===== config.mk =====
export PLATFORM = asap7
export DESIGN_NAME = hilo_mdu_ctrl
export DESIGN_NICKNAME = d
export VERILOG_FILES = /design/src/rtl/hilo_mdu_ctrl.sv
export SDC_FILE = /design/constraint.sdc
export NUM_CORES = 1
export LEC_CHECK = 0
export BUFFER_PORTS_ARGS = -buffer_cell BUFx2_ASAP7_75t_R
export CORE_AREA = 1 1 26.8 24.5
export CORNER = WC
export CTS_CLUSTER_DIAMETER = 10
export DETAILED_ROUTE_END_ITERATION = 6
export DIE_AREA = 0 0 27.8 25.5
export GPL_ROUTABILITY_DRIVEN = 0
export PLACE_DENSITY = 0.7
export RECOVER_POWER = 50
export SLEW_MARGIN = 0
export SYNTH_ARGS = -nofsm -noshare
export SYNTH_HDL_FRONTEND = slang
export SYNTH_SLANG_ARGS = --single-unit

===== constraint.sdc =====
# times in ps, capacitances in fF
create_clock -name clk -period 1325 [get_ports clk]
set_input_delay 132.5 -clock clk [delete_from_list [all_inputs] [get_ports clk]]
set_output_delay 132.5 -clock clk [all_outputs]
set_load 10 [all_outputs]

===== src/rtl/hilo_mdu_ctrl.sv =====
// hilo_mdu_ctrl
//   Multicycle shift-add multiply sequencer that owns the architectural HI/LO
//   register pair. Accepts MULTU/MULT/MTHI/MTLO from decode, runs an
//   N-iteration multiply, then writes the full 2N-bit product to {hi, lo} in a
//   single fix-up cycle so partial products never become visible.
//
// Ports
//   clk       rising-edge clock
//   rst_n     asynchronous active-low reset
//   start     command valid, sampled on the rising edge
//   op        00 MULTU, 01 MULT (signed), 10 MTHI, 11 MTLO
//   a         multiplicand / MTHI-MTLO source
//   b         multiplier
//   busy      multiply in progress (RUN or FIX); new commands are ignored
//   done      one-cycle pulse, hi/lo hold the new product
//   hi, lo    architectural HI and LO
//   rd_req    MFHI/MFLO present in decode
//   rd_sel    1 selects HI, 0 selects LO
//   rd_data   combinational read of the selected register
//   rd_stall  read collides with an in-flight multiply
module hilo_mdu_ctrl #(
    parameter int unsigned N = 32
) (
    input  logic         clk,
    input  logic         rst_n,
    input  logic         start,
    input  logic [1:0]   op,
    input  logic [N-1:0] a,
    input  logic [N-1:0] b,
    output logic         busy,
    output logic         done,
    output logic [N-1:0] hi,
    output logic [N-1:0] lo,
    input  logic         rd_req,
    input  logic         rd_sel,
    output logic [N-1:0] rd_data,
    output logic         rd_stall
);

    localparam int unsigned CntW = (N > 1) ? $clog2(N) : 1;

    localparam logic [1:0] OpMultu = 2'b00;
    localparam logic [1:0] OpMult  = 2'b01;
    localparam logic [1:0] OpMthi  = 2'b10;
    localparam logic [1:0] OpMtlo  = 2'b11;

    typedef enum logic [1:0] {
        StIdle,
        StRun,
        StFix,
        StDone
    } state_e;

    state_e          state_q;
    logic [N-1:0]    hi_q;
    logic [N-1:0]    lo_q;
    logic            busy_q;
    logic            done_q;
    logic [CntW-1:0] cnt_q;
    // One guard bit above the 2N-bit product catches the carry of each add
    // before the right shift brings it back into range.
    logic [2*N:0]    acc_q;
    logic [N-1:0]    mcand_q;
    logic [N-1:0]    mplier_q;
    logic            neg_q;

    logic            is_signed;
    logic [N-1:0]    a_abs;
    logic [N-1:0]    b_abs;
    logic [N:0]      acc_sum;
    logic [2*N:0]    acc_add;
    logic [2*N:0]    acc_nxt;
    logic [2*N-1:0]  product;
    logic            last_iter;

    always_comb begin
        is_signed = (op == OpMult);
        // Magnitude of the most-negative value is representable as unsigned N.
        a_abs     = (is_signed && a[N-1]) ? -a : a;
        b_abs     = (is_signed && b[N-1]) ? -b : b;

        acc_sum   = acc_q[2*N:N] + {1'b0, mcand_q};
        acc_add   = mplier_q[0] ? {acc_sum, acc_q[N-1:0]} : acc_q;
        acc_nxt   = acc_add >> 1;

        product   = neg_q ? -acc_q[2*N-1:0] : acc_q[2*N-1:0];
        last_iter = (cnt_q == CntW'(N - 1));
    end

    always_ff @(posedge clk or negedge rst_n) begin
        if (!rst_n) begin
            state_q  <= StIdle;
            hi_q     <= '0;
            lo_q     <= '0;
            busy_q   <= 1'b0;
            done_q   <= 1'b0;
            cnt_q    <= '0;
            acc_q    <= '0;
            mcand_q  <= '0;
            mplier_q <= '0;
            neg_q    <= 1'b0;
        end else begin
            done_q <= 1'b0;
            unique case (state_q)
                StIdle, StDone: begin
                    state_q <= StIdle;
                    if (start) begin
                        case (op)
                            OpMthi: hi_q <= a;
                            OpMtlo: lo_q <= a;
                            default: begin
                                // OpMultu / OpMult
                                mcand_q  <= a_abs;
                                mplier_q <= b_abs;
                                neg_q    <= is_signed & (a[N-1] ^ b[N-1]);
                                acc_q    <= '0;
                                cnt_q    <= '0;
                                busy_q   <= 1'b1;
                                state_q  <= StRun;
                            end
                        endcase
                    end
                end
                StRun: begin
                    acc_q    <= acc_nxt;
                    mplier_q <= mplier_q >> 1;
                    if (last_iter) begin
                        cnt_q   <= '0;
                        state_q <= StFix;
                    end else begin
                        cnt_q <= cnt_q + 1'b1;
                    end
                end
                StFix: begin
                    {hi_q, lo_q} <= product;
                    busy_q       <= 1'b0;
                    done_q       <= 1'b1;
                    state_q      <= StDone;
                end
                default: state_q <= StIdle;
            endcase
        end
    end

    assign busy     = busy_q;
    assign done     = done_q;
    assign hi       = hi_q;
    assign lo       = lo_q;
    // During a multiply this still shows the old HI/LO; readers must stall.
    assign rd_data  = rd_sel ? hi_q : lo_q;
    assign rd_stall = rd_req & busy_q;

    // OpMultu only appears through the default arm of the command decode.
    logic unused_op;
    assign unused_op = (OpMultu == 2'b00);

endmodule


### Yosys cells after proc, flatten, opt, wreduce, memory -nomap -nowiden

Cells that the tools add are included.

| word-level totals | value |
|---|---|
| output and inout port bits | 99 |
| word-level logic and storage cells | 72 |
| bits in registers | 203 |
| bits of input ports | 71 |

| cells by class | value |
|---|---|
| bitwise logic cells | 4 |
| reduce and logical (&&, ||, !) cells | 12 |
| equal/unequal tests | 12 |
| multiplexer cells | 29 |
| add/subtract/negate cells | 5 |

Operators with widths:

| operator | count |
|---|---|
| 32-bit 2-to-1 mux | 9 |
| 65-bit 2-to-1 mux | 3 |
| 32-bit one-hot mux with 2 select lines | 3 |
| 65-bit one-hot mux with 2 select lines | 1 |
| 64-bit 2-to-1 mux | 1 |
| 32-bit negator | 2 |
| 64-bit negator | 1 |
| 33-bit by 32-bit adder with 33-bit output | 1 |
| 5-bit 2-to-1 mux | 3 |
| 3-bit AND reduction | 5 |
| 5-bit one-hot mux with 2 select lines | 1 |
| 2-bit == test (second input constant) | 4 |
| 2-bit != test (second input constant) | 3 |
| 2-bit one-hot mux with 3 select lines | 1 |
| 5-bit by 1-bit adder with 5-bit output (second input constant) | 1 |
| 5-bit == test (second input constant) | 1 |
| 1-bit 2-to-1 mux | 5 |
| 2-bit by 1-bit == test with 1-bit output (second input constant) | 2 |
| 2-bit by 1-bit != test with 1-bit output (second input constant) | 2 |
| 2-bit nonzero test | 2 |
| 2-bit OR reduction | 2 |
| 1-bit bitwise AND | 2 |
| 1-bit logical AND | 2 |
| 2-bit logical NOT | 1 |
| other kinds (4) | 4 |

### Logic depth before layout (Yosys ltp)

Gate-level depths: netlist (run 1).

| logic depth | value |
|---|---|
| word-level depth | 6 |
| gate-level depth with buffers | 12 |
| mapped depth without buffers | 10 |

### Worst setup path after synthesis (run 1)

No wires, ideal clock.

| timing | value |
|---|---|
| path kind | in2reg |
| start point | input a[0] |
| end point | register mcand_q[30] |
| data required time | 1290.9 ps |
| stages | 9 |
| arrival time | 659.0 ps |
| setup slack | 631.9 ps |
| buffers on the path | 1 |
| path through | BUFx2 > OR3x1 > OR5x1 > OR4x1 > OR3x1 > OR4x1 > OA21x2 > XOR2x2 > OA21x2 |

| on the way | value |
|---|---|
| longest elaborated chain between the ends | 2 |

RTL lines:

| element | line | source |
|---|---|---|
| from (decl) | 28 | `input logic [N-1:0] a,` |
| 32-bit negator | 79 | `a_abs = (is_signed && a[N-1]) ? -a : a;` |
| 32-bit 2-to-1 mux | 79 |  |
| to (signal assigned) | 113 | `mcand_q <= a_abs;` |
| to (decl) | 63 | `logic [N-1:0] mcand_q;` |

No other way between the ends.
A chain may end at the register's enable or synchronous reset.

==> results of run 1 <==
## metrics by stage
stage	cells	cell area [sq um]	utilization, %	hold WS, ps
2_1_floorplan	1984	246	-	89.0
3_3_place_gp	2208	254	42.4	97.9
3_5_place_dp	2208	254	42.4	96.6
4_1_cts	2236	261	43.6	19.2
5_1_grt	2236	261	43.6	46.5
6_report	2236	261	43.6	53.6
## registers in the layout, summed over array words and instances (netlist names), 2 cells and up
register  cells
lo           32
hi           32
state_q       2
acc_q        64
mplier_q     32
cnt_q         5
mcand_q      32
## kinds of logic (layout without fill, tap and decap cells)
kind of cell,count (synthesis),after routing,share of synthesized area [%]
AOI/OAI and AO/OA,522,522,26.2
and+or+nand+nor,521,521,20.1
buffers and inverters,342,378,8.53
DFF,202,202,32.2
xor gates and xnor gates,172,172,11.6
adders and majority gates,23,23,1.30
other,1,202,0.0184
## worst min-delay path by stage
stage               startpoint      endpoint  slack [ps]  cells after the start
floorplan           mcand_q[1]    mcand_q[1]          89                      1
global placement    mcand_q[1]    mcand_q[1]          98                      1
detailed placement  mcand_q[1]    mcand_q[1]          97                      1
CTS                      rst_n  mplier_q[19]          19                      1
global route             b[31]  mplier_q[31]          47                      2
finish                   b[31]  mplier_q[31]          54                      2
## layer usage
| layer | share of wire, % | routed length, um |
|---|---|---|
| M3 | 47 | 2770 |
| M6 | 0 | 0 |
| M5 | 2.3 | 134 |
| M4 | 14 | 809 |
| M7 | 0 | 0 |
| M2 | 37 | 2200 |
## worst register-to-register path, stage delays in order (launching register included)
cell and delay [ps]:
DFFASRHQNx1_ASAP7_75t_R 121, INVx1_ASAP7_75t_R 53, NAND2x1_ASAP7_75t_R 95, BUFx2_ASAP7_75t_R 150
AND4x1_ASAP7_75t_R 80, BUFx6f_ASAP7_75t_R 58, NAND2x1_ASAP7_75t_R 103, OA211x2_ASAP7_75t_R 67
AOI21x1_ASAP7_75t_R 22
## area by class of cell
type | count | area (sq um)
clock inverter | 6 | 1.62
fill | 2957 | 337
clock buffer | 22 | 5.74
multi-input combinational | 1238 | 141
inverter | 161 | 7.09
tie | 202 | 8.84
tap | 216 | 6.30
timing repair buffer | 189 | 14.1
sequential | 202 | 76.6
## power by group
part / internal (mW) / switching, mW
sequential: 0.234 / 0.117
clock: 0.0742 / 0.0603
combinational: 0.402 / 0.452
## cell usage in the layout, fill, tap and decap left out, types with 13 or more instances in the layout
cell                     netlist  final
AO32x1_ASAP7_75t_R            30     30
DFFASRHQNx1_ASAP7_75t_R      202    202
OA22x2_ASAP7_75t_R            15     15
OR3x1_ASAP7_75t_R             69     69
AND2x2_ASAP7_75t_R            56     56
NAND2x1_ASAP7_75t_R          164    164
OAI21x1_ASAP7_75t_R           28     28
BUFx2_ASAP7_75t_R            180    182
MAJx2_ASAP7_75t_R             22     22
XNOR2x2_ASAP7_75t_R          125    125
OA21x2_ASAP7_75t_R           117    117
OAI22x1_ASAP7_75t_R           41     41
INVx1_ASAP7_75t_R            161    160
BUFx16f_ASAP7_75t_R            0     14
AOI211x1_ASAP7_75t_R          13     13
AOI21x1_ASAP7_75t_R           71     71
OA222x2_ASAP7_75t_R           27     27
XOR2x2_ASAP7_75t_R            47     47
AND3x1_ASAP7_75t_R            56     56
NOR2x1_ASAP7_75t_R            26     26
OR2x2_ASAP7_75t_R             47     47
OR4x1_ASAP7_75t_R             27     27
TIEHIx1_ASAP7_75t_R            1    202
AND4x1_ASAP7_75t_R            48     48
OA211x2_ASAP7_75t_R           72     72
AO21x1_ASAP7_75t_R            84     84
==> flow_results.org, run 1 <==
** Setup path
- STA classifies the critical path endpoint as an asynchronous set/reset pin.
- Reg-to-reg startpoint :: state_q[0]
- Tracing the worst setup path back leads to its startpoint at rst_n.
- Among the stages of the critical path, the cell type that occurs most often is BUFx2_ASAP7_75t_R.
- Worst reg2reg path depth :: 8
- The critical path runs through a total of 3 cells.
- Startpoint kind of the worst setup timing path :: input pin
- Highest fanout seen on the critical path :: 73
- The worst register-to-register path has a setup slack of roughly 540 ps.
- Data arrival, critical path :: just under 1000 ps
- Category of the critical setup timing path :: input pin to asynchronous set/reset pin
- Crit-path max cell delay :: 285 ps
- Among cell families on the critical path, the largest total delay comes from buffers and inverters.
- On the critical path, the stage with the largest delay is an instance of BUFx2_ASAP7_75t_R.
- Endpoint of the most critical register-to-register path :: lo[20]
- Traced cell by cell, the critical path runs through BUFx2 > BUFx2 > BUFx2.
- Count of buffer and inverter cells on the critical path :: 3
- Worst setup endpoint :: lo[8]
- Data on the critical path is required at its endpoint by approximately 1500 ps.

** Clock tree
- Once the clock tree was built, the resizer swapped 0 gates to a different size.
- TritonCTS built the clock tree.
- Max H-tree Level :: 1
- Clk slew on worst S/H paths :: roughly 23 ps
- Maximum clock insertion buffer count :: 3
- Clock latency on the worst-skew pair, taken at its later pin, is between 100 and 150 ps.
- The clock drives between 200 and 250 sinks.
- TritonCTS Buffers :: 16
- Postcts setup bufs :: 0
- CTS placed an instance of BUFx8_ASAP7_75t_R at the clock tree root.
- Post-CTS Hold Fix Bufs :: 0

** Synth
- Most area-hungry cell type in the Yosys netlist :: DFFASRHQNx1_ASAP7_75t_R
- In this run the cell area of the synthesized design comes to between 200 and 250 sq um.
- The share of synthesized area in the top cell type comes to between 30% and 40%.
- Each instance of the synthesized netlist takes up on average about 0.13 sq um.
- After synthesis the netlist holds a flip-flop and latch count of between 200 and 250.
- In the post-synthesis netlist, the cell with the most instances is DFFASRHQNx1_ASAP7_75t_R.
- Top post-synthesis cells by count :: DFFASRHQNx1_ASAP7_75t_R (202), BUFx2_ASAP7_75t_R (180), NAND2x1_ASAP7_75t_R (164)
- In the synthesized netlist the dominant register cell turns out to be DFFASRHQNx1_ASAP7_75t_R.
- Fraction of the yosys area taken by sequential cells :: between 30% and 40%
- By area the synthesized netlist is led by DFFASRHQNx1_ASAP7_75t_R (32%), XNOR2x2_ASAP7_75t_R (8.4%), NAND2x1_ASAP7_75t_R (6.0%).
- Proportion of register bits with asynchronous set or reset after synthesis :: between 90% and 100%
- Synth Warn # :: 1
- Counting every instance in the synthesized netlist gives 1783.
- Counting distinct cell types in the post-synthesis netlist gives 37.

** Finish
- The repair_antennas step left the layout with diodes totalling 0.
- Share of post-route cells with drive strength above 1 :: between 30% and 40%
- At the end of the flow, the number of nets in the layout was about 2100.
- Relative to the synthesized area, the layout overhead comes to 9.83%.

** STA
- Actual transition at the worst max-transition pin :: 534 ps
- For the final database, setup skew stands at between 10 and 15 ps.
- TNS Setup :: 0 ps
- Measured against its own limit, the worst slew margin works out to -66.9%.
- Slew Viols, Final :: 207
- Number of hold violations in the final report :: 0
- Worst path setup slack after routing :: 488 ps
- The worst path needs approximately 840 ps of the cycle, external delays included.
- Fmax :: ~1.2 GHz
- Setup repair after global routing left no endpoint under its margin.
- The worst path uses a little over three fifths of the clock period.
- Setup violations remaining at the end of the flow were counted as 0.

** Power and ir drop
- Power spread over the standard cell area amounts to 5150 mW/mm^2.
- Leak :: ~2400 nW
- Power comes to about 1.3 mW.
- Max IR drop VDD :: 2.12 mV

** Floorplanning
- After floorplanning, the core was divided into 86 placement rows.
- Starting Density :: 39.7%
- Floorplan die area :: roughly 710 sq um
- Top-Level Pins :: 170
- Core outline area :: 598 sq um
- In this run the vertical extent of the chip is 25.5 um.
- Measured along the x axis, the die boundary spans roughly 28 um.

** Run status
- The flow ran to the end, but the final reports show violations.
- Violated checks :: slew limit

** Detailed routing
- WL final :: between 5000 and 6000 um
- After detailed routing, the number of vias per cell comes to about 8.2.
- The detail route stage leaves a number of antenna-violating nets equal to 0.
- After detailed routing, the number of remaining DRC violations is 0.
- Initial DRT Pass Iterations :: 4
- Routed via count :: 18300
- Routed WL per cell :: 2.65 um
- The first routing iteration left ~580 violations.

** Job
- Total of max-cap violations :: 0

** Global route
- In the global route stage, M2 resource usage came out at ~25%.
- The via count of the first global-routing pass is 16000.
- Overall global routing resource usage :: under 10%
- M4 Resource Use GR :: 2.60%
- The first global-routing pass estimated around 9000 um of wire.
- The layer flagged by global routing as most heavily used is M2.
- Maximum number of pins on one net before global-route repair :: 74
- M3 demand-to-capacity share in global routing :: a little under a fifth
- For this run the aggregate overflow at the end of global routing stands at 0.

** Placement
- Timing analysis after detailed placement gives a worst setup slack of about 570 ps.
- After legalization and detailed placement, the total HPWL measured ~4400 um.
- Quantity of I/O buffers inserted on ports :: 169

** Min path
- Worst min path class :: input pin to flip-flop
Note: power is estimated with default switching activity, not from simulation.
==> run 2: changes to the inputs <==
- clock period: 1325 -> 880 ps (I/O delays scaled with it)
==> flow_results.org, run 2 (synthesized netlist as in run 1, its figures left out) <==
** Finish
- Number of nets in the finished design :: 2092 (was 2082)
- Post-synthesis to final-layout area growth :: 10.0% (was 9.83%)
- The flip-flop count of the largest register after layout was 64 (unchanged).
- The register with the most flip-flops was acc_q (unchanged).
- The share of cells above drive strength 1 was 37.7% (was 37.4%).
- The number of antenna repair diodes was 0 (unchanged).
- The post-route core utilization is 43.7% (was 43.6%).
- Commonest cells after routing, fill and taps aside: DFFASRHQNx1_ASAP7_75t_R (202), TIEHIx1_ASAP7_75t_R (202), BUFx2_ASAP7_75t_R (185), NAND2x1_ASAP7_75t_R (164), INVx1_ASAP7_75t_R (160) (was DFFASRHQNx1_ASAP7_75t_R (202), TIEHIx1_ASAP7_75t_R (202), BUFx2_ASAP7_75t_R (182), NAND2x1_ASAP7_75t_R (164), INVx1_ASAP7_75t_R (160)).

** Floorplanning
- The top-level I/O count is 170 (unchanged).
- Floorplan die area :: 709 sq um (unchanged)
- The row count is 86 (unchanged).
- The floorplan core area was 598 sq um (unchanged).
- Die span in y :: 25.5 um (unchanged)
- Die extent in x :: 27.8 um (unchanged)
- The starting density of the core is 39.7% (unchanged).

** Setup path
- The startpoint kind of the worst setup timing path is a flip-flop (was input pin).
- The most prevalent standard cell on the critical path is AND5x1_ASAP7_75t_R (was BUFx2_ASAP7_75t_R).
- Required time worst endpoint :: 964 ps (was 1468 ps)
- The master of the slowest instance on the critical path is DFFASRHQNx1_ASAP7_75t_R (was BUFx2_ASAP7_75t_R).
- Data arrival, critical path :: 830 ps (was 981 ps)
- Highest fanout seen on the critical path :: 10 (was 73)
- Crit-path max cell delay :: 119 ps (was 285 ps)
- The number of buffer and inverter stages on the critical path came to 0 (was 3).
- The cell class contributing the biggest share of worst-path delay is simple AND/OR/NAND/NOR gates (was buffers and inverters).
- Worst reg2reg path depth :: 8 (unchanged)
- Category of the critical setup timing path :: flip-flop to flip-flop (was input pin to asynchronous set/reset pin)
- The number of cells on the critical path came to 8 (was 3).
- Crit end category :: flip-flop (was asynchronous set/reset pin)
- Sequence of cells on the critical path :: AND5x1 > AND5x1 > AND4x1 > AND5x1 > AND4x1 > AO21x1 > XNOR2x2 > AOI21x1 (was BUFx2 > BUFx2 > BUFx2)

** Global route
- The total global-route track usage was 9.70% (was 9.78%).
- The via count of the first global-routing pass was 15700 (was 16000).
- The pin count of the biggest net entering global routing was 62 (was 74).
- The overflow left after global routing is 0 (unchanged).
- The busiest metal layer after global routing is M2 (unchanged).
- The M2 track demand over resource was 25.3% (was 25.0%).
- The wire length of the first global-routing pass came to 8830 um (was 8930 um).
- M4 Resource Use GR :: 3.05% (was 2.60%)
- The M3 demand-to-capacity share in global routing came to 17.7% (was 18.8%).

** Placement
- Quantity of I/O buffers inserted on ports :: 169 (unchanged)
- The post-DP HPWL was 4430 um (was 4380 um).

** Run status
- Outcome :: finished, violations left (unchanged)
- Violated checks: slew limit (unchanged).

** Clock tree
- Cells resized by post-CTS repair :: 0 (unchanged)
- The number of H-tree levels was 1 (unchanged).
- Maximum clock insertion buffer count :: 3 (unchanged)
- Master cell of the clock root buffer :: BUFx8_ASAP7_75t_R (unchanged)
- Clk slew on worst S/H paths :: 24 ps (was 23 ps)
- TritonCTS Buffers :: 16 (unchanged)
- The number of clock sinks seen by CTS was 202 (unchanged).
- Clk Latency, worst-skew pair :: 127 ps (was 122 ps)
- The TritonCTS clock tree was built (unchanged).

** Detailed routing
- Routed via count :: 18400 (was 18300)
- The post-detailed-route via-to-cell ratio was 8.19 (about the same).
- The routed length on M4 was 851 um (was 809 um).
- M2 wire length :: 2230 um (was 2200 um)
- Post-route DRC :: 0 (unchanged)
- Number of nets still failing antenna checks after routing :: 0 (unchanged)
- The number of detailed-routing iterations run before antenna repair is 4 (unchanged).
- The overall routed net length was 5910 um (was 5920 um).
- Amount of wire on M3 after detailed routing :: 2680 um (was 2770 um)
- Routed WL per cell :: 2.63 um (was 2.65 um)
- Violation count after the first detailed-route iteration :: 528 (was 583)

** Power and ir drop
- The static leakage power is 2440 nW (was 2430 nW).
- The maximum vdd drop is 2.96 mV (was 2.12 mV).
- Cell Pwr Density :: 7700 mW/mm^2 (was 5150 mW/mm^2)

** STA
- Relative slew slack :: -33.3% (was -66.9%)
- Actual transition at the worst max-transition pin :: 427 ps (was 534 ps)
- Clock period minus final worst setup slack :: 746 ps
- The final number of hold-violating endpoints came to 0 (unchanged).
- The clock skew after layout was 12.6 ps (was 11.1 ps).
- The number of pins with negative max-slew slack in the final report is 168 (was 207).
- Unrepaired setup endpoints after global routing :: false (unchanged)
- The setup violation total in the final timing report is 0 (unchanged).
- TNS Setup :: 0 ps (unchanged)
- Period Utilization, post-route :: a little over four fifths
- Fmax :: about 1.3 GHz

** Min path
- The path category of the worst min-delay check is input pin to flip-flop (unchanged).
- Number of cells traversed by the worst hold path :: 2 (unchanged)

** Job
- The max-capacitance violation count came to 0 (unchanged).
==> run 2: timing repair <==
action | 4_1_cts | 5_1_grt
setup buffers | 0 | 0
hold endpoints to repair | 62 | 1
hold buffers | 3 | 1
==> run 2: per-layer routing <==
metal | up-vias | share of wire [%]
M1 | 6495 | -
M2 | 10300 | 38
M3 | 1485 | 45
M4 | 161 | 14
M5 | 0 | 2.5
M6 | 0 | 0
M7 | - | 0
==> run 2: metrics by stage <==
step | worst slack (ps) | instances | hold slack [ps] | total power, mW | area, sq um
3_5_place_dp | 153 | 2214 | 94.6 | 1.80 | 254
3_3_place_gp | 165 | 2214 | 94.0 | 1.79 | 254
6_report | 134 | 2246 | 6.00 | 2.01 | 261
2_1_floorplan | 215 | 1984 | 59.8 | 1.65 | 246
5_1_grt | 121 | 2246 | 1.29 | 2.07 | 261
4_1_cts | 149 | 2245 | 1.56 | 2.00 | 261
==> run 2: area by class of cell <==
cell class              instances  area [sq um]
repair buffers                199          14.9
fillers                      2919           337
multi-input cells            1238           141
flip-flops and latches        202          76.6
clock buffers                  18          5.04
clock inverters                10          1.95
inverters                     161          7.09
tie cells                     202          8.84
well taps                     216          6.30
==> run 2: report_power, final <==
part	internal [mW]	switching [mW]	total, mW
sequential	0.352	0.176	0.529
clock	0.102	0.0933	0.195
combinational	0.605	0.681	1.29
==> run 2: worst paths after layout <==
check / start / endpoint / slack (ps)
setup / recovery: acc_q[1] / hi[30] / 134
min in group asynchronous: rst_n / mplier_q[13] / 105
setup reg to reg: acc_q[1] / hi[30] / 134
max in group asynchronous: rst_n / hi[7] / 417
hold reg to reg: mcand_q[1] / mcand_q[1] / 95
hold / removal: b[28] / mplier_q[28] / 6
